==> config.mk <==
export PLATFORM = ihp-sg13g2
export DESIGN_NAME = engine_sequencer_flat
export DESIGN_NICKNAME = d
export VERILOG_FILES = /design/src/rtl/engine_sequencer_if.sv /design/src/rtl/engine_sequencer.sv /design/src/flat_wrapper.sv
export SDC_FILE = /design/constraint.sdc
export NUM_CORES = 1
export LEC_CHECK = 0
export BUFFER_PORTS_ARGS = -buffer_cell sg13g2_buf_2
export CAP_MARGIN = 40
export CELL_PAD_IN_SITES_DETAIL_PLACEMENT = 0
export CELL_PAD_IN_SITES_GLOBAL_PLACEMENT = 1
export CORE_MARGIN = 24
export CORE_UTILIZATION = 33
export DETAILED_ROUTE_END_ITERATION = 8
export PLACE_DENSITY_LB_ADDON = 0.2
export SYNTH_ARGS = -nofsm -noshare
export SYNTH_HDL_FRONTEND = slang
export SYNTH_SLANG_ARGS = --single-unit
==> constraint.sdc <==
create_clock -name HCLK -period 2.52 [get_ports HCLK]
set_input_delay 0.756 -clock HCLK [delete_from_list [all_inputs] [get_ports HCLK]]
set_output_delay 0.756 -clock HCLK [all_outputs]
set_load 0.02 [all_outputs]
==> src/rtl/engine_sequencer_if.sv <==
`default_nettype none
// ============================================================================
// Module      : engine_sequencer_if
// Description : Per-engine control bundle between the engine sequencer and
//               the engines it drives: reset, start pulse and completion.
// Revision    : 1.0 - initial release
// ============================================================================
interface engine_sequencer_if #(
    parameter int NUM_ENG = 4
) ();
    logic [NUM_ENG-1:0] eng_rst;
    logic [NUM_ENG-1:0] eng_start;
    logic [NUM_ENG-1:0] eng_done;

    // Sequencer side: drives reset/start, observes completion.
    modport master (output eng_rst, output eng_start, input eng_done);
    // Engine side: observes reset/start, reports completion.
    modport slave  (input eng_rst, input eng_start, output eng_done);
endinterface
`default_nettype wire

==> src/rtl/engine_sequencer.sv <==
`default_nettype none
// ============================================================================
// Module      : engine_sequencer
// Description : Round-robin sequencer sharing one datapath among NUM_ENG
//               engines. Each granted engine is held in reset, pulsed to
//               start, then awaited until done. Optional watchdog enabled by
//               defining SEQ_TIMEOUT_EN.
// Revision    : 1.0 - initial release
// ============================================================================
module engine_sequencer #(
    parameter int NUM_ENG        = 4,
    parameter int RST_CYCLES     = 4,
    parameter int TIMEOUT_CYCLES = 1024
) (
    input  wire                HCLK,
    input  wire                HRESET,
    input  wire  [31:0]        cfg_reset,
    input  wire  [31:0]        cfg_start,
    engine_sequencer_if.master eng,
    output logic [31:0]        finished,
    output logic [31:0]        timeout,
    output logic               busy,
    output logic [4:0]         cur_eng
);

    typedef enum logic [2:0] {
        S_IDLE  = 3'd0,
        S_RST   = 3'd1,
        S_START = 3'd2,
        S_WAIT  = 3'd3,
        S_DONE  = 3'd4
    } state_t;

    localparam logic [4:0] C_LAST_GRANT_RST = 5'(NUM_ENG - 1);
    localparam logic [7:0] C_RST_LAST       = 8'(RST_CYCLES - 1);

    // Parameter sanity: catch illegal configurations at elaboration.
    if (NUM_ENG < 1 || NUM_ENG > 32) begin : g_bad_num_eng
        $error("engine_sequencer: NUM_ENG must be 1..32");
    end
    if (RST_CYCLES < 1 || RST_CYCLES > 255) begin : g_bad_rst_cycles
        $error("engine_sequencer: RST_CYCLES must be 1..255");
    end
    if (TIMEOUT_CYCLES < 2 || TIMEOUT_CYCLES > 65535) begin : g_bad_timeout
        $error("engine_sequencer: TIMEOUT_CYCLES must be 2..65535");
    end

    // Control bits above NUM_ENG have no engine behind them.
    if (NUM_ENG < 32) begin : g_unused_hi
        logic w_unused_hi;
        assign w_unused_hi = ^{cfg_reset[31:NUM_ENG], cfg_start[31:NUM_ENG]};
    end

    state_t             r_state, w_state_n;
    logic [4:0]         r_grant, w_grant_n;
    logic [4:0]         r_last_grant, w_last_grant_n;
    logic [7:0]         r_rst_cnt, w_rst_cnt_n;
    logic [NUM_ENG-1:0] r_start_prev, r_pending, w_pending_n;
    logic [NUM_ENG-1:0] r_finished, w_finished_n;
    logic [NUM_ENG-1:0] w_cfg_reset, w_cfg_start, w_start_edge;
    logic [NUM_ENG-1:0] w_grant_oh, w_req, w_req_hi, w_pick_oh;
    logic [4:0]         w_pick_hi, w_pick_any, w_pick;
    logic               w_abort, w_done_g;
`ifdef SEQ_TIMEOUT_EN
    localparam logic [15:0] C_TO_LAST = 16'(TIMEOUT_CYCLES - 1);
    logic [NUM_ENG-1:0] r_timeout, w_timeout_n;
    logic [15:0]        r_wd_cnt, w_wd_cnt_n;
`endif

    assign w_cfg_reset  = cfg_reset[NUM_ENG-1:0];
    assign w_cfg_start  = cfg_start[NUM_ENG-1:0];
    // A reset engine cannot be started: its edges are dropped here.
    assign w_start_edge = w_cfg_start & ~r_start_prev & ~w_cfg_reset;
    assign w_req        = r_pending & ~w_cfg_reset;

    // Round-robin pick: lowest request above last_grant, else lowest overall.
    always_comb begin
        w_grant_oh = '0;
        w_req_hi   = '0;
        w_pick_oh  = '0;
        w_pick_hi  = '0;
        w_pick_any = '0;
        for (int i = 0; i < NUM_ENG; i++) begin
            w_grant_oh[i] = (r_grant == 5'(i));
            w_req_hi[i]   = w_req[i] && (5'(i) > r_last_grant);
        end
        for (int i = NUM_ENG - 1; i >= 0; i--) begin
            if (w_req_hi[i]) w_pick_hi  = 5'(i);
            if (w_req[i])    w_pick_any = 5'(i);
        end
        w_pick = (|w_req_hi) ? w_pick_hi : w_pick_any;
        for (int i = 0; i < NUM_ENG; i++) begin
            w_pick_oh[i] = (w_pick == 5'(i));
        end
    end

    assign w_abort  = |(w_cfg_reset & w_grant_oh);
    assign w_done_g = |(eng.eng_done & w_grant_oh);

    // Next-state and bookkeeping; a reset of the granted engine aborts any phase.
    always_comb begin
        w_state_n      = r_state;
        w_grant_n      = r_grant;
        w_last_grant_n = r_last_grant;
        w_rst_cnt_n    = r_rst_cnt;
        w_pending_n    = (r_pending | w_start_edge) & ~w_cfg_reset;
        w_finished_n   = r_finished & ~w_start_edge & ~w_cfg_reset;
`ifdef SEQ_TIMEOUT_EN
        w_timeout_n    = r_timeout & ~w_start_edge & ~w_cfg_reset;
        w_wd_cnt_n     = r_wd_cnt;
`endif
        case (r_state)
            S_IDLE: begin
                if (|w_req) begin
                    w_grant_n   = w_pick;
                    w_pending_n = w_pending_n & ~w_pick_oh;
                    w_rst_cnt_n = '0;
                    w_state_n   = S_RST;
                end
            end
            S_RST: begin
                if (w_abort) begin
                    w_state_n = S_IDLE;
                end else if (r_rst_cnt == C_RST_LAST) begin
                    w_state_n = S_START;
                end else begin
                    w_rst_cnt_n = r_rst_cnt + 8'd1;
                end
            end
            S_START: begin
                if (w_abort) begin
                    w_state_n = S_IDLE;
                end else begin
                    w_state_n = S_WAIT;
`ifdef SEQ_TIMEOUT_EN
                    w_wd_cnt_n = '0;
`endif
                end
            end
            S_WAIT: begin
                if (w_abort) begin
                    w_state_n = S_IDLE;
                end else if (w_done_g) begin
                    w_state_n = S_DONE;
                end
`ifdef SEQ_TIMEOUT_EN
                else if (r_wd_cnt == C_TO_LAST) begin
                    w_timeout_n = w_timeout_n | w_grant_oh;
                    w_state_n   = S_IDLE;
                end else begin
                    w_wd_cnt_n = r_wd_cnt + 16'd1;
                end
`endif
            end
            S_DONE: begin
                if (!w_abort) begin
                    w_finished_n   = w_finished_n | w_grant_oh;
                    w_last_grant_n = r_grant;
                end
                w_state_n = S_IDLE;
            end
            default: w_state_n = S_IDLE;
        endcase
    end

    // State and bookkeeping registers.
    always_ff @(posedge HCLK) begin
        if (HRESET) begin
            r_state      <= S_IDLE;
            r_grant      <= '0;
            r_last_grant <= C_LAST_GRANT_RST;
            r_rst_cnt    <= '0;
            r_start_prev <= '0;
            r_pending    <= '0;
            r_finished   <= '0;
`ifdef SEQ_TIMEOUT_EN
            r_timeout    <= '0;
            r_wd_cnt     <= '0;
`endif
        end else begin
            r_state      <= w_state_n;
            r_grant      <= w_grant_n;
            r_last_grant <= w_last_grant_n;
            r_rst_cnt    <= w_rst_cnt_n;
            r_start_prev <= w_cfg_start;
            r_pending    <= w_pending_n;
            r_finished   <= w_finished_n;
`ifdef SEQ_TIMEOUT_EN
            r_timeout    <= w_timeout_n;
            r_wd_cnt     <= w_wd_cnt_n;
`endif
        end
    end

    assign eng.eng_rst   = HRESET ? {NUM_ENG{1'b1}}
                                  : (w_cfg_reset | ((r_state == S_RST) ? w_grant_oh : '0));
    assign eng.eng_start = (r_state == S_START) ? w_grant_oh : '0;
    assign busy          = (r_state != S_IDLE);
    assign cur_eng       = (r_state == S_IDLE) ? 5'd0 : r_grant;
    assign finished      = 32'(r_finished);
`ifdef SEQ_TIMEOUT_EN
    assign timeout       = 32'(r_timeout);
`else
    assign timeout       = '0;
`endif

endmodule
`default_nettype wire

==> src/flat_wrapper.sv <==
// flat-port wrapper written by rule: the top's interface ports become plain ports
module engine_sequencer_flat 
#(
    parameter int NUM_ENG        = 4,
    parameter int RST_CYCLES     = 4,
    parameter int TIMEOUT_CYCLES = 1024
)
  (HCLK, HRESET, cfg_reset, cfg_start, finished, timeout, busy, cur_eng, eng_eng_rst, eng_eng_start, eng_eng_done);
  engine_sequencer_if #(.NUM_ENG(NUM_ENG)) eng_i ();
  input  wire HCLK;
  input  wire HRESET;
  input  wire  [31:0] cfg_reset;
  input  wire  [31:0] cfg_start;
  output logic [31:0] finished;
  output logic [31:0] timeout;
  output logic busy;
  output logic [4:0] cur_eng;
  output wire logic [$bits(eng_i.eng_rst)-1:0] eng_eng_rst;
  output wire logic [$bits(eng_i.eng_start)-1:0] eng_eng_start;
  input wire logic [$bits(eng_i.eng_done)-1:0] eng_eng_done;
  assign eng_eng_rst = eng_i.eng_rst;
  assign eng_eng_start = eng_i.eng_start;
  assign eng_i.eng_done = eng_eng_done;
  engine_sequencer #(.NUM_ENG(NUM_ENG), .RST_CYCLES(RST_CYCLES), .TIMEOUT_CYCLES(TIMEOUT_CYCLES)) u_core (.HCLK(HCLK), .HRESET(HRESET), .cfg_reset(cfg_reset), .cfg_start(cfg_start), .eng(eng_i), .finished(finished), .timeout(timeout), .busy(busy), .cur_eng(cur_eng));
endmodule
==> flow_results.org, run 1 <==
** Die
- The die is 148 um wide.
- The floorplan has 25 rows.
- I/O pin count :: 148
- Initial Utilization :: 0.349
- The die is 148 um tall.
- Overall die area :: 0.0218 mm2
- The core region is 0.00939 mm2.
- During tapcell insertion the tool placed 0 well taps.

** Routing
- Number of DRC violations after detailed routing :: 0
- The final route contains 1436 vias.
- Antenna-violating nets left :: 0
- Dividing the detail-routed wire length by the instance count gives 24.4 um.
- Via-per-instance ratio :: 4.79
- The pre-antenna-repair detailed-routing pass consisted of 4 iterations.
- DRC violation total after the first TritonRoute iteration :: 58
- Wire length after detailed routing :: 7320 um

** CTS
- TritonCTS built the clock tree.
- CTS placed an instance of sg13g2_buf_4 at the clock tree root.
- Counting every sink on the clock net gives 27.
- Buffers inserted to repair hold after CTS numbered 0.
- The later pin in the worst-skew pair is clocked with a latency of 0.19 ns.
- Once the clock tree was built, the resizer swapped 0 gates to a different size.
- Number of levels the H-tree was split into :: 2
- After clock tree synthesis, the clock-pin slew on the worst setup and hold paths is 0.05 ns.
- Number of setup buffers added after CTS :: 0
- Counting along the longest clock path gives a buffer depth of 2.
- Inserted Clock Buffers :: 5

** Synth
- After synthesis, the most frequently instantiated cells are 65 x sg13g2_buf_1, 27 x sg13g2_dfrbpq_1, 26 x sg13g2_o21ai_1.
- The share of synthesized area in the top cell type comes to 0.404.
- Synth Warn # :: 1
- In the post-synthesis netlist, the cell with the most instances is sg13g2_buf_1.
- The synthesized design contains 27 register bits.
- The area fraction in compound gates after synthesis is 0.112.
- Library cell with the largest summed area after synthesis :: sg13g2_dfrbpq_1
- Of the total synthesized cell area, the portion taken by AND, OR, NAND and NOR gates is 0.255.
- In this run the cell area of the synthesized design comes to 0.00327 mm2.
- In the post-synthesis netlist, the biggest area contributors are sg13g2_dfrbpq_1 40%, sg13g2_buf_1 14%, sg13g2_o21ai_1 7.2%.
- For this run, the leading register cell type out of synthesis is sg13g2_dfrbpq_1.
- Of the total synthesized cell area, the portion taken by XOR and XNOR cells is 0.0266.
- A synthesized cell averages 13.6 um2.
- The portion of synthesized area spent on multiplexers is 0.0288.
- The synthesized netlist contains 32 unique library cells.
- For this run, the register share of the synthesized area comes to 0.404.
- After synthesis, the largest family of logic cells by area is simple AND/OR/NAND/NOR gates.
- Post-Synthesis Cells :: 241

** Worst setup path
- Worst Setup Start Kind :: input pin
- On the worst path, the slowest cell contributes a delay of 0.15 ns.
- STA classifies the critical path endpoint as an output port.
- For the worst setup path, the data required time is 1.76 ns.
- Data arrival at the endpoint of the critical path :: 1.19 ns
- Most prevalent standard cell on the critical path :: sg13g2_buf_2
- Broken down by cell family, the worst path's largest delay share belongs to buffers and inverters.
- Slowest cell on the critical path :: sg13g2_nor2_1
- The critical path contains buffers and inverters numbering 2 combined.
- In this run the worst path has a maximum fanout of 6.
- The critical path is of the in2out type.
- Traced cell by cell, the critical path runs through buf_2 > nor2_1 > o21ai_1 > buf_2.

** Placement
- Setup slack after placement :: 0.535 ns
- The wire-length estimate of the detail-placed layout is 6270 um.
- After detailed placement, the total cell area comes to 0.00367 mm2.
- Final Wtd Congestion :: 0.544
- In this run the tool buffered the top-level ports with 28 buffer cells.

** Timing
- The number of hold violations in the final report is 0.
- In this run the tightest slew margin relative to its limit is 0.830.
- Setup violations remaining at the end of the flow were counted as 0.
- Of the available clock period, the critical path in the final layout requires 0.771.
- Count of final max-slew check failures :: 0
- F_max :: 0.514 GHz
- After layout, the minimum clock period comes to 1.94 ns.
- Post-route setup TNS :: 0 ns
- Setup repair after global routing left no endpoint under its margin.
- The number of max-fanout violations in the final report is 0.
- Worst-Margin Slew :: 0.426 ns
- In the post-route analysis, the smallest setup slack over all paths is 0.576 ns.
- Across the routed clock network, the largest skew measured is 0.00662 ns.

** Global routing
- The number of global-route vias before repair was 1579.
- Entering global routing, the biggest net connects 9 pins.
- The first global-routing pass estimated 10700 um of wire.
- In the global route stage, overall resource usage came out at 0.0455.
- Residual overflow from global routing :: 0
- The number of antenna violations at the first check in global routing is 0.

** Layout
- Fill cells in the final layout number 622.
- Relative to the synthesized area, the layout overhead comes to 14.5%.
- After the last flow step, the layout net total stands at 371.
- Once layout is done, the placed cells without fillers occupy 0.00375 mm2.
- Layout cell share with drive strength beyond 1 :: 0.117
- Inserted Diodes :: 0

** Power
- Net switching share of the total power :: 0.210
- For this design the static power due to leakage is 357 nW.
- P_int :: 699 uW
- Proportion of power drawn by combinational gates :: 0.147
- The share of total power dissipated in sequential elements is 0.669.
- Dividing total power by cell area gives a power density of 236 mW/mm2.
- Summed over all nets, the switching power comes to 186 uW.
- The share of total power dissipated in the clock network is 0.184.
- Worst voltage drop across the vdd grid :: 1.42 mV

** Hold path
- Hold crit path type :: reg2reg

** Run
- Across the run, the number of max-cap violations was 0.

** Status
- Run status :: finished clean
[layer usage]
metal	vias up	GRT usage	routed length [um]
Metal3	10	0.0829	3810
Metal2	632	0.101	3470
Metal5	-	0	0
Metal4	0	0	46
Metal1	794	-	-
[through the flow]
| step | util | power [mW] | hold slack, ns | cells |
|---|---|---|---|---|
| floorplan | - | 0.722 | 0.289 | 329 |
| detailed placement | 0.391 | 0.724 | 0.289 | 294 |
| global placement | 0.391 | 0.725 | 0.285 | 294 |
| global route | 0.399 | 0.923 | 0.321 | 300 |
| CTS | 0.399 | 0.888 | 0.304 | 300 |
| finish | 0.399 | 0.885 | 0.305 | 300 |
[worst register-to-register path: cells and delay by family (launching register included)]
kind	cells	stage delay (ns)
AO/OA/AOI/OAI	1	0.07
AND/OR/NAND/NOR	3	0.68
buffers and inverters	1	0.19
flip-flops	1	0.22
multiplexers	1	0.36
[worst paths after layout]
path | from | slack [ns] | to | cells past startpoint
setup / recovery | HRESET | 0.58 | eng_eng_rst[1] | 4
hold / removal | u_core.r_finished[0] | 0.30 | u_core.r_finished[0] | 2
setup reg to reg | u_core.r_grant[0] | 0.89 | u_core.r_rst_cnt[7] | 6
hold reg to reg | u_core.r_finished[0] | 0.30 | u_core.r_finished[0] | 2
[cells in the final DEF (no fill, tap or decap), types with 5 or more instances in the layout]
cell type	count
sg13g2_nand2_1	10
sg13g2_o21ai_1	26
sg13g2_nor2b_1	14
sg13g2_nand3_1	5
sg13g2_buf_2	28
sg13g2_tielo	63
sg13g2_buf_4	5
sg13g2_and2_1	7
sg13g2_inv_1	6
sg13g2_a21oi_1	8
sg13g2_tiehi	27
sg13g2_nand3b_1	6
sg13g2_nand2b_1	9
sg13g2_nor2_1	24
sg13g2_dfrbpq_1	27
[power groups by stage]
stage	registers, mW	logic [mW]	clock network [mW]
2_1_floorplan	0.599	0.123	0
3_3_place_gp	0.601	0.124	0
3_5_place_dp	0.601	0.124	0
4_1_cts	0.592	0.124	0.171
5_1_grt	0.593	0.145	0.186
6_report	0.593	0.130	0.163
[cell type report]
type	instances	area, um2	share of cell area
multi-input combinational	140	1380	0.369
sequential	27	1320	0.353
tie	90	653	0.174
timing repair buffer	32	283	0.0755
clock buffer	5	72.6	0.0194
inverter	5	27.2	0.00726
clock inverter	1	5.44	0.00145
[registers in the layout, indices dropped and copies added, names as in the netlist]
register / cells
u_core.r_last_grant: 2
u_core.r_state: 3
u_core.r_pending: 4
u_core.r_grant: 2
u_core.r_finished: 4
u_core.r_rst_cnt: 8
u_core.r_start_prev: 4
[logic make-up (layout without fill, tap and decap cells)]
family | after synthesis | count (layout)
multiplexers | 3 | 3
AND/OR/NAND/NOR | 92 | 92
buffers and inverters | 72 | 43
other | 2 | 90
AO/OA/AOI/OAI | 39 | 39
XOR/XNOR | 6 | 6
flip-flops | 27 | 27
No activity file was read; power rests on OpenSTA's default activity.
==> run 2, diff against run 1 <==
--- a/config.mk
+++ b/config.mk
@@ -5,12 +5,13 @@
 export SDC_FILE = /design/constraint.sdc
 export NUM_CORES = 1
 export LEC_CHECK = 0
+export ABC_AREA = 1
 export BUFFER_PORTS_ARGS = -buffer_cell sg13g2_buf_2
 export CAP_MARGIN = 40
 export CELL_PAD_IN_SITES_DETAIL_PLACEMENT = 0
 export CELL_PAD_IN_SITES_GLOBAL_PLACEMENT = 1
 export CORE_MARGIN = 24
-export CORE_UTILIZATION = 33
+export CORE_UTILIZATION = 27
 export DETAILED_ROUTE_END_ITERATION = 8
 export PLACE_DENSITY_LB_ADDON = 0.2
 export SYNTH_ARGS = -nofsm -noshare
==> constraint.sdc (replaced) <==
create_clock -name HCLK -period 1.6 [get_ports HCLK]
set_input_delay 0.48 -clock HCLK [delete_from_list [all_inputs] [get_ports HCLK]]
set_output_delay 0.48 -clock HCLK [all_outputs]
set_load 0.02 [all_outputs]
==> run 2 against run 1 <==
Compared with the run above:
- power up 100%
- cell count up 16%
- die area up 17%
- non-clock buffer count up 6
- worst setup slack worse by 0.42 ns
- clock skew down 0.00060 ns
- largest cell class unchanged
==> flow_results.org, run 2 <==
** Status
- Run status :: finished clean (unchanged)

** Layout
- Share of the core filled with cells in the final layout :: 0.333 (was 0.399)
- Most used cells in the layout excluding fill and tap cells :: 63 x sg13g2_tielo, 34 x sg13g2_inv_1, 32 x sg13g2_nor2_1 (was 63 x sg13g2_tielo, 28 x sg13g2_buf_2, 27 x sg13g2_dfrbpq_1, 27 x sg13g2_tiehi, 26 x sg13g2_o21ai_1)
- Most common cell after layout, fill and taps aside :: sg13g2_tielo (unchanged)
- The largest register by flop count is u_core.r_rst_cnt (unchanged).
- Number of nets in the final layout :: 420 (was 371)
- P&R area growth vs syn :: 16.3% (was 14.5%)
- The flip-flop count of the largest register after layout came to 8 (unchanged).
- Inserted Diodes :: 0 (unchanged)
- Design area :: 0.00392 mm2 (was 0.00375 mm2)
- Count of non-filler cells in the finished layout :: 349 (was 300)
- The filler cell count in the final layout is 832 (was 622).
- The share of cells above drive strength 1 was 0.163 (was 0.117).

** Timing
- Count of final max-slew check failures :: 0 (unchanged)
- In the finished design, the share of the clock period the worst path needs comes to 0.902.
- Post-route setup TNS :: 0 ns (unchanged)
- RSZ-0062 raised after global routing: false (unchanged).
- Final worst-path setup slack :: 0.157 ns (was 0.576 ns)
- The number of hold violations in the final report came to 0 (unchanged).
- The transition time at the pin with the least slew margin was 0.188 ns (was 0.426 ns).
- Final min period :: 1.44 ns
- Post-route clock skew :: 0.00602 ns (was 0.00662 ns)
- Timing would allow up to 0.693 GHz.
- Final-layout worst hold slack :: 0.300 ns (was 0.305 ns)
- Setup-violating endpoint count in the final report :: 0 (unchanged)
- The worst slew margin relative to its limit came to 0.925 (was 0.830).
- Pins over their fanout limit :: 0 (unchanged)

** CTS
- Clock transition at the registers of the reported paths :: 0.06 ns (was 0.05 ns)
- CTS tree :: done (unchanged)
- Hold buffer count at CTS :: 0 (unchanged)
- The TritonCTS buffer count was 5 (unchanged).
- The count of instances resized after the clock tree is built came to 0 (unchanged).
- The number of buffers on the longest clock path came to 2 (unchanged).
- Total number of clock tree sinks :: 27 (unchanged)
- Worst skew pair latency :: 0.20 ns (was 0.19 ns)
- Number of setup buffers added after CTS :: 0 (unchanged)
- The number of H-tree levels came to 2 (unchanged).
- Root Buffer Master :: sg13g2_buf_4 (unchanged)

** Worst setup path
- The nature of the critical path startpoint is a flop (was input pin).
- The endpoint required time on the critical path came to 1.12 ns (was 1.76 ns).
- The critical path data arrival time is 0.96 ns (was 1.19 ns).
- Crit Path Category :: reg2out (was in2out)
- Critical Path Fanout Max :: 5 (was 6)
- The kind of capture point of the worst setup path is an output port (unchanged).

** Synth
- Most common library cells after synthesis: 64 x sg13g2_buf_1, 34 x sg13g2_inv_1, 33 x sg13g2_nor2_1 (was 65 x sg13g2_buf_1, 27 x sg13g2_dfrbpq_1, 26 x sg13g2_o21ai_1).
- The post-synthesis sequential element count came to 27 (unchanged).
- Synth Warn # :: 1 (unchanged)
- Library cell with the largest summed area after synthesis :: sg13g2_dfrbpq_1 (unchanged)
- Post-synthesis cell type count :: 24 (was 32)
- The sequential cell area fraction in the yosys report was 0.392 (was 0.404).
- The per-instance average area after synthesis was 12.0 um2 (was 13.6 um2).
- The post-synthesis instance total is 282 (was 241).
- Post-synth design cell area :: 0.00337 mm2 (was 0.00327 mm2)
- Area share of the leading cell type in the synthesized netlist :: 0.392 (was 0.404)
- Most area-consuming cells after synthesis :: sg13g2_dfrbpq_1 39%, sg13g2_buf_1 14%, sg13g2_nor2_1 7.1% (was sg13g2_dfrbpq_1 40%, sg13g2_buf_1 14%, sg13g2_o21ai_1 7.2%)
- Dominant synthesized flop cell :: sg13g2_dfrbpq_1 (unchanged)
- Most common cell in the synthesized netlist :: sg13g2_buf_1 (unchanged)

** Power
- Net load switching power :: 530 uW (was 186 uW)
- The proportion of power drawn by combinational gates came to 0.277 (was 0.147).
- The worst supply voltage drop on vdd came to 2.31 mV (was 1.42 mV).
- The clock network fraction of design power was 0.156 (was 0.184).
- The total power draw is 1.77 mW (was 885 uW).
- The internal power consumption was 1.24 mW (was 699 uW).
- Net switching share of the total power :: 0.300 (was 0.210)
- Share of total power in sequential cells :: 0.567 (was 0.669)
- Cell leakage power :: 494 nW (was 357 nW)
- Pwr Density :: 451 mW/mm2 (was 236 mW/mm2)

** Global routing
- Number of global-route vias before repair :: 1731 (was 1579)
- The global routing usage summed across all routing layers was 0.0418 (was 0.0455).
- Global-route wire length before repair :: 11700 um (was 10700 um)
- The final global-route overflow total was 0 (unchanged).
- Largest net degree at the start of global routing :: 9 (unchanged)
- Number of antenna violations at the first check in global routing :: 0 (unchanged)

** Routing
- DRC violation total after the first TritonRoute iteration :: 81 (was 58)
- Total via count after detailed routing :: 1580 (was 1436)
- Number of DRC violations after detailed routing :: 0 (unchanged)
- The number of detailed-routing iterations run before antenna repair is 4 (unchanged).
- Antenna-violating nets left :: 0 (unchanged)
- The per-cell routed wire length came to 22.7 um (was 24.4 um).
- The total length of routed wires was 7920 um (was 7320 um).
- Metal3 Wirelength :: 4370 um (was 3810 um)
- The Metal2 routed wirelength after detailed routing came to 3520 um (was 3470 um).
- The sum of Metal4 wire segment lengths after detailed routing came to 27 um (was 46 um).
- The post-detailed-route via-to-cell ratio came to 4.53 (was 4.79).

** Die
- I/O pin count :: 148 (unchanged)
- Core footprint :: 0.0118 mm2 (was 0.00939 mm2)
- The die area came to 0.0255 mm2 (was 0.0218 mm2).
- The initial core utilization came to 0.286 (was 0.349).
- Die width :: 160 um (was 148 um)
- The vertical extent of the die was 160 um (was 148 um).
- Tap cell instance count :: 0 (unchanged)
- The number of standard-cell rows in the floorplan was 28 (was 25).

** Placement
- The detailed placement HPWL is 6840 um (was 6270 um).
- The number of instances in the placed design was 343 (was 294).
- The final weighted congestion in routability-driven placement was 0.549 (was 0.544).
- Placement Cell Area :: 0.00383 mm2 (was 0.00367 mm2)
- The worst-case setup slack after placement came to 0.0597 ns (was 0.535 ns).
- The quantity of I/O buffers inserted on ports is 28 (unchanged).

** Hold path
- Hold crit path type :: reg2reg (unchanged)

** Run
- The number of maximum-capacitance violations was 0 (unchanged).
run 2: cells by family (layout without fill, tap and decap cells):
family / count (synthesis) / after routing / synth area share
compound gates: 34 / 34 / 0.0915
buf+inv: 102 / 81 / 0.214
flops: 27 / 27 / 0.392
other cells: 2 / 90 / 0.00431
simple gates: 117 / 117 / 0.298
run 2: cell type report:
type	instances	area, um2	area share
tie	90	653	0.167
multi-input combinational	151	1320	0.338
timing repair buffer	38	328	0.0838
sequential	27	1320	0.338
clock buffer	5	72.6	0.0185
clock inverter	1	5.44	0.00139
inverter	37	212	0.0542
run 2: worst paths after layout:
kind	to	cells after the start	slack, ns	from
worst min register to register	u_core.r_rst_cnt[4]	2	0.30	u_core.r_rst_cnt[4]
worst min-delay path	u_core.r_rst_cnt[4]	2	0.30	u_core.r_rst_cnt[4]
worst max-delay path	eng_eng_rst[2]	6	0.16	u_core.r_state[0]
worst max register to register	u_core.r_state[2]	9	0.34	u_core.r_grant[0]
run 2: power by group through the flow:
stage	Clock [mW]	Sequential [mW]	Combinational, mW
2_1_floorplan	0	1.00	0.390
3_3_place_gp	0	1.01	0.484
3_5_place_dp	0	1.02	0.483
4_1_cts	0.294	1.00	0.486
5_1_grt	0.319	1.01	0.557
6_report	0.276	1.00	0.491
run 2: worst max-delay path, stage by stage (launching register included):
cell	delay, ns
sg13g2_dfrbpq_1	0.24
sg13g2_inv_1	0.06
sg13g2_nor3_2	0.11
sg13g2_buf_2	0.14
sg13g2_nand2_1	0.06
sg13g2_nand3_1	0.04
sg13g2_buf_2	0.10
run 2: metal layers:
| layer | part of all wire | GRT usage |
|---|---|---|
| Metal3 | 0.55 | 0.0811 |
| Metal5 | 0 | 0 |
| Metal2 | 0.44 | 0.0859 |
| Metal4 | 0.0034 | 0 |
==> run 3, diff against run 2 <==
--- a/config.mk
+++ b/config.mk
@@ -11,9 +11,9 @@
 export CELL_PAD_IN_SITES_DETAIL_PLACEMENT = 0
 export CELL_PAD_IN_SITES_GLOBAL_PLACEMENT = 1
 export CORE_MARGIN = 24
-export CORE_UTILIZATION = 27
+export CORE_UTILIZATION = 32
 export DETAILED_ROUTE_END_ITERATION = 8
-export PLACE_DENSITY_LB_ADDON = 0.2
+export PLACE_DENSITY_LB_ADDON = 0.12
 export SYNTH_ARGS = -nofsm -noshare
 export SYNTH_HDL_FRONTEND = slang
 export SYNTH_SLANG_ARGS = --single-unit
==> constraint.sdc (replaced) <==
create_clock -name HCLK -period 1.7 [get_ports HCLK]
set_input_delay 0.51 -clock HCLK [delete_from_list [all_inputs] [get_ports HCLK]]
set_output_delay 0.51 -clock HCLK [all_outputs]
set_load 0.02 [all_outputs]
==> run 3 against run 2 <==
Compared with the run above:
- critical path depth fell by 1
- cell count fell by 0.57%
- power fell by 7.5%
- final area fell by 0.74%
- critical path type unchanged
- critical endpoint is now eng_eng_rst[1]
- largest cell class is now registers
==> flow_results.org, run 3 (synthesis gave the netlist of run 2 again) <==
** Status
- Run status :: finished clean (unchanged)

** Power
- Worst voltage drop across the vdd grid :: 2.16 mV (was 2.31 mV)
- The total power draw came to 1.64 mW (was 1.77 mW).
- The total power per unit cell area was 421 mW/mm2 (was 451 mW/mm2).
- Cell leakage power :: 391 nW (was 494 nW)

** Timing
- Worst-Margin Slew :: 0.241 ns (was 0.188 ns)
- The final setup TNS came to 0 ns (unchanged).
- The final worst clock skew was 0.00417 ns (was 0.00602 ns).
- The number of hold violations in the final report came to 0 (unchanged).
- The number of max-fanout violations in the final report was 0 (unchanged).
- RSZ-0062 raised after global routing: false (unchanged).
- The final count of pins violating max slew came to 0 (unchanged).
- Ratio of final minimum period to clock period :: 0.917
- Subtracting the final worst setup slack from the clock period gives 1.56 ns.
- Based on the critical path, the design can be clocked at up to 0.641 GHz.
- Worst slew margin :: 0.904 (was 0.925)
- Setup-violating endpoint count in the final report :: 0 (unchanged)

** Placement
- The final weighted congestion in routability-driven placement came to 0.505 (was 0.549).
- Sum of net half-perimeters after detailed placement :: 6600 um (was 6840 um)
- The instance area after placement came to 0.00381 mm2 (was 0.00383 mm2).
- The quantity of I/O buffers inserted on ports came to 28 (unchanged).

** Layout
- Inserted Diodes :: 0 (unchanged)
- The filler cell count in the final layout is 676 (was 832).
- The cell area after layout came to 0.00389 mm2 (was 0.00392 mm2).
- The most common cell after layout, fill and taps aside is sg13g2_tielo (unchanged).
- Number of nets in the final layout :: 418 (was 420)
- Most used cells in the layout excluding fill and tap cells: 63 x sg13g2_tielo, 35 x sg13g2_inv_1, 33 x sg13g2_nor2_1 (was 63 x sg13g2_tielo, 34 x sg13g2_inv_1, 32 x sg13g2_nor2_1).
- Flip-flop count of the largest register, all copies and words added :: 8 (unchanged)
- The layout-stage area growth over the synthesis result came to 15.4% (was 16.3%).
- The largest register by flop count was u_core.r_rst_cnt (unchanged).
- Share of the core filled with cells in the final layout :: 0.387 (was 0.333)
- Layout cell share with drive strength beyond 1 :: 0.153 (was 0.163)

** Worst setup path
- The nature of the critical path startpoint is a flop (unchanged).
- The critical path data arrival time is 1.05 ns (was 0.96 ns).
- Required time reported for the critical path endpoint :: 1.19 ns (was 1.12 ns)
- The worst stage delay on the critical path was 0.23 ns (was 0.24 ns).
- The cell seen most often among critical-path stages is sg13g2_inv_1 (was sg13g2_buf_2).
- The biggest fanout along the worst timing path is 5 (unchanged).
- The kind of capture point of the worst setup path is an output port (unchanged).
- Worst path cell trace :: inv_1 > nor3_2 > inv_1 > o21ai_1 > buf_2 (was inv_1 > nor3_2 > buf_2 > nand2_1 > nand3_1 > buf_2)
- Slowest cell on the critical path :: sg13g2_dfrbpq_1 (unchanged)
- Worst Reg2Reg Path Length in Cells :: 9 (unchanged)
- Crit Path Category :: reg2out (unchanged)

** Routing
- First-pass DRT Iterations :: 4 (unchanged)
- Antenna-violating nets left :: 0 (unchanged)
- The total length of routed wires was 7670 um (was 7920 um).
- The per-cell routed wire length came to 22.1 um (was 22.7 um).
- The starting DRC count in detailed routing is 76 (was 81).
- The post-detailed-route via-to-cell ratio is 4.44 (was 4.53).
- The number of DRC violations after detailed routing is 0 (unchanged).
- The routed via count came to 1539 (was 1580).

** Die
- The initial core utilization is 0.336 (was 0.286).
- Core footprint :: 0.0100 mm2 (was 0.0118 mm2)
- DIE HEIGHT :: 151 um (was 160 um)
- Die width :: 151 um (was 160 um)
- I/O pin count :: 148 (unchanged)
- The die area was 0.0227 mm2 (was 0.0255 mm2).
- Tap cell instance count :: 0 (unchanged)
- The number of standard-cell rows in the floorplan was 26 (was 28).

** Global routing
- Number of global-route vias before repair :: 1603 (was 1731)
- Largest net degree at the start of global routing :: 9 (unchanged)
- The final global-route overflow total is 0 (unchanged).
- Global-route wire length before repair :: 10900 um (was 11700 um)
- Number of antenna violations at the first check in global routing :: 0 (unchanged)
- The global routing usage summed across all routing layers came to 0.0449 (was 0.0418).

** Hold path
- Number of cells on the worst hold path :: 2 (unchanged)
- Hold crit path type :: reg2reg (unchanged)

** CTS
- The buffers inserted during post-CTS setup optimization came to 0 (unchanged).
- CTS tree :: done (unchanged)
- The number of buffers on the longest clock path was 2 (unchanged).
- CTS-repair resized insts :: 0 (unchanged)
- Worst skew pair latency :: 0.20 ns (about the same)
- Total number of clock tree sinks :: 27 (unchanged)
- Root Buffer Master :: sg13g2_buf_4 (unchanged)
- Clock transition at the registers of the reported paths :: 0.05 ns (was 0.06 ns)
- The TritonCTS buffer count came to 5 (unchanged).
- Hold buffer count at CTS :: 0 (unchanged)
- The number of H-tree levels was 2 (unchanged).

** Run
- Max-cap violations :: 0 (unchanged)
-- run 3: cell count changes in the layout (fill, tap and decap cells not counted) --
cell / previous run / this run
sg13g2_buf_1: 9 / 8
sg13g2_buf_2: 29 / 28
sg13g2_inv_1: 34 / 35
sg13g2_inv_2: 3 / 2
sg13g2_nor2_1: 32 / 33
sg13g2_nor2_2: 9 / 8
sg13g2_nor3_1: 8 / 9
sg13g2_nor3_2: 3 / 2
-- run 3: area by class of cell --
cell class	count	area, um2	area share
clock buffer	5	72.6	0.0187
sequential	27	1320	0.340
inverter	37	210	0.0541
timing repair buffer	36	312	0.0802
tie	90	653	0.168
multi-input combinational	151	1310	0.338
clock inverter	1	5.44	0.00140
-- run 3: worst max-delay path: cells and delay by family, from the launching register on --
family	cells	cell delay, ns
buffers and inverters	3	0.29
AOI/OAI and AO/OA	1	0.12
DFF	1	0.23
and+or+nand+nor	1	0.20
-- run 3: where the power goes --
part	internal, mW	switching [mW]
Clock	0.111	0.142
Sequential	0.909	0.0321
Combinational	0.134	0.307
-- run 3: final timing paths --
check,startpoint,endpoint,slack (ns)
max,u_core.r_state[0],eng_eng_rst[1],0.14
min,u_core.r_rst_cnt[4],u_core.r_rst_cnt[4],0.29
max reg2reg,u_core.r_state[1],u_core.r_rst_cnt[5],0.48
min reg2reg,u_core.r_rst_cnt[4],u_core.r_rst_cnt[4],0.29
-- run 3: routing by layer --
| layer | track usage | routed length (um) |
|---|---|---|
| Metal5 | 0 | 0 |
| Metal4 | 0 | 58 |
| Metal3 | 0.0750 | 3600 |
| Metal2 | 0.108 | 4010 |
-- run 3: stage by stage --
step / worst slack, ns / cells / hold slack (ns)
final: 0.141 / 347 / 0.293
after floorplan: 0.384 / 370 / 0.264
after CTS: 0.129 / 347 / 0.296
after global routing: 0.0373 / 347 / 0.308
after detailed placement: 0.123 / 341 / 0.280
after global placement: 0.107 / 341 / 0.276
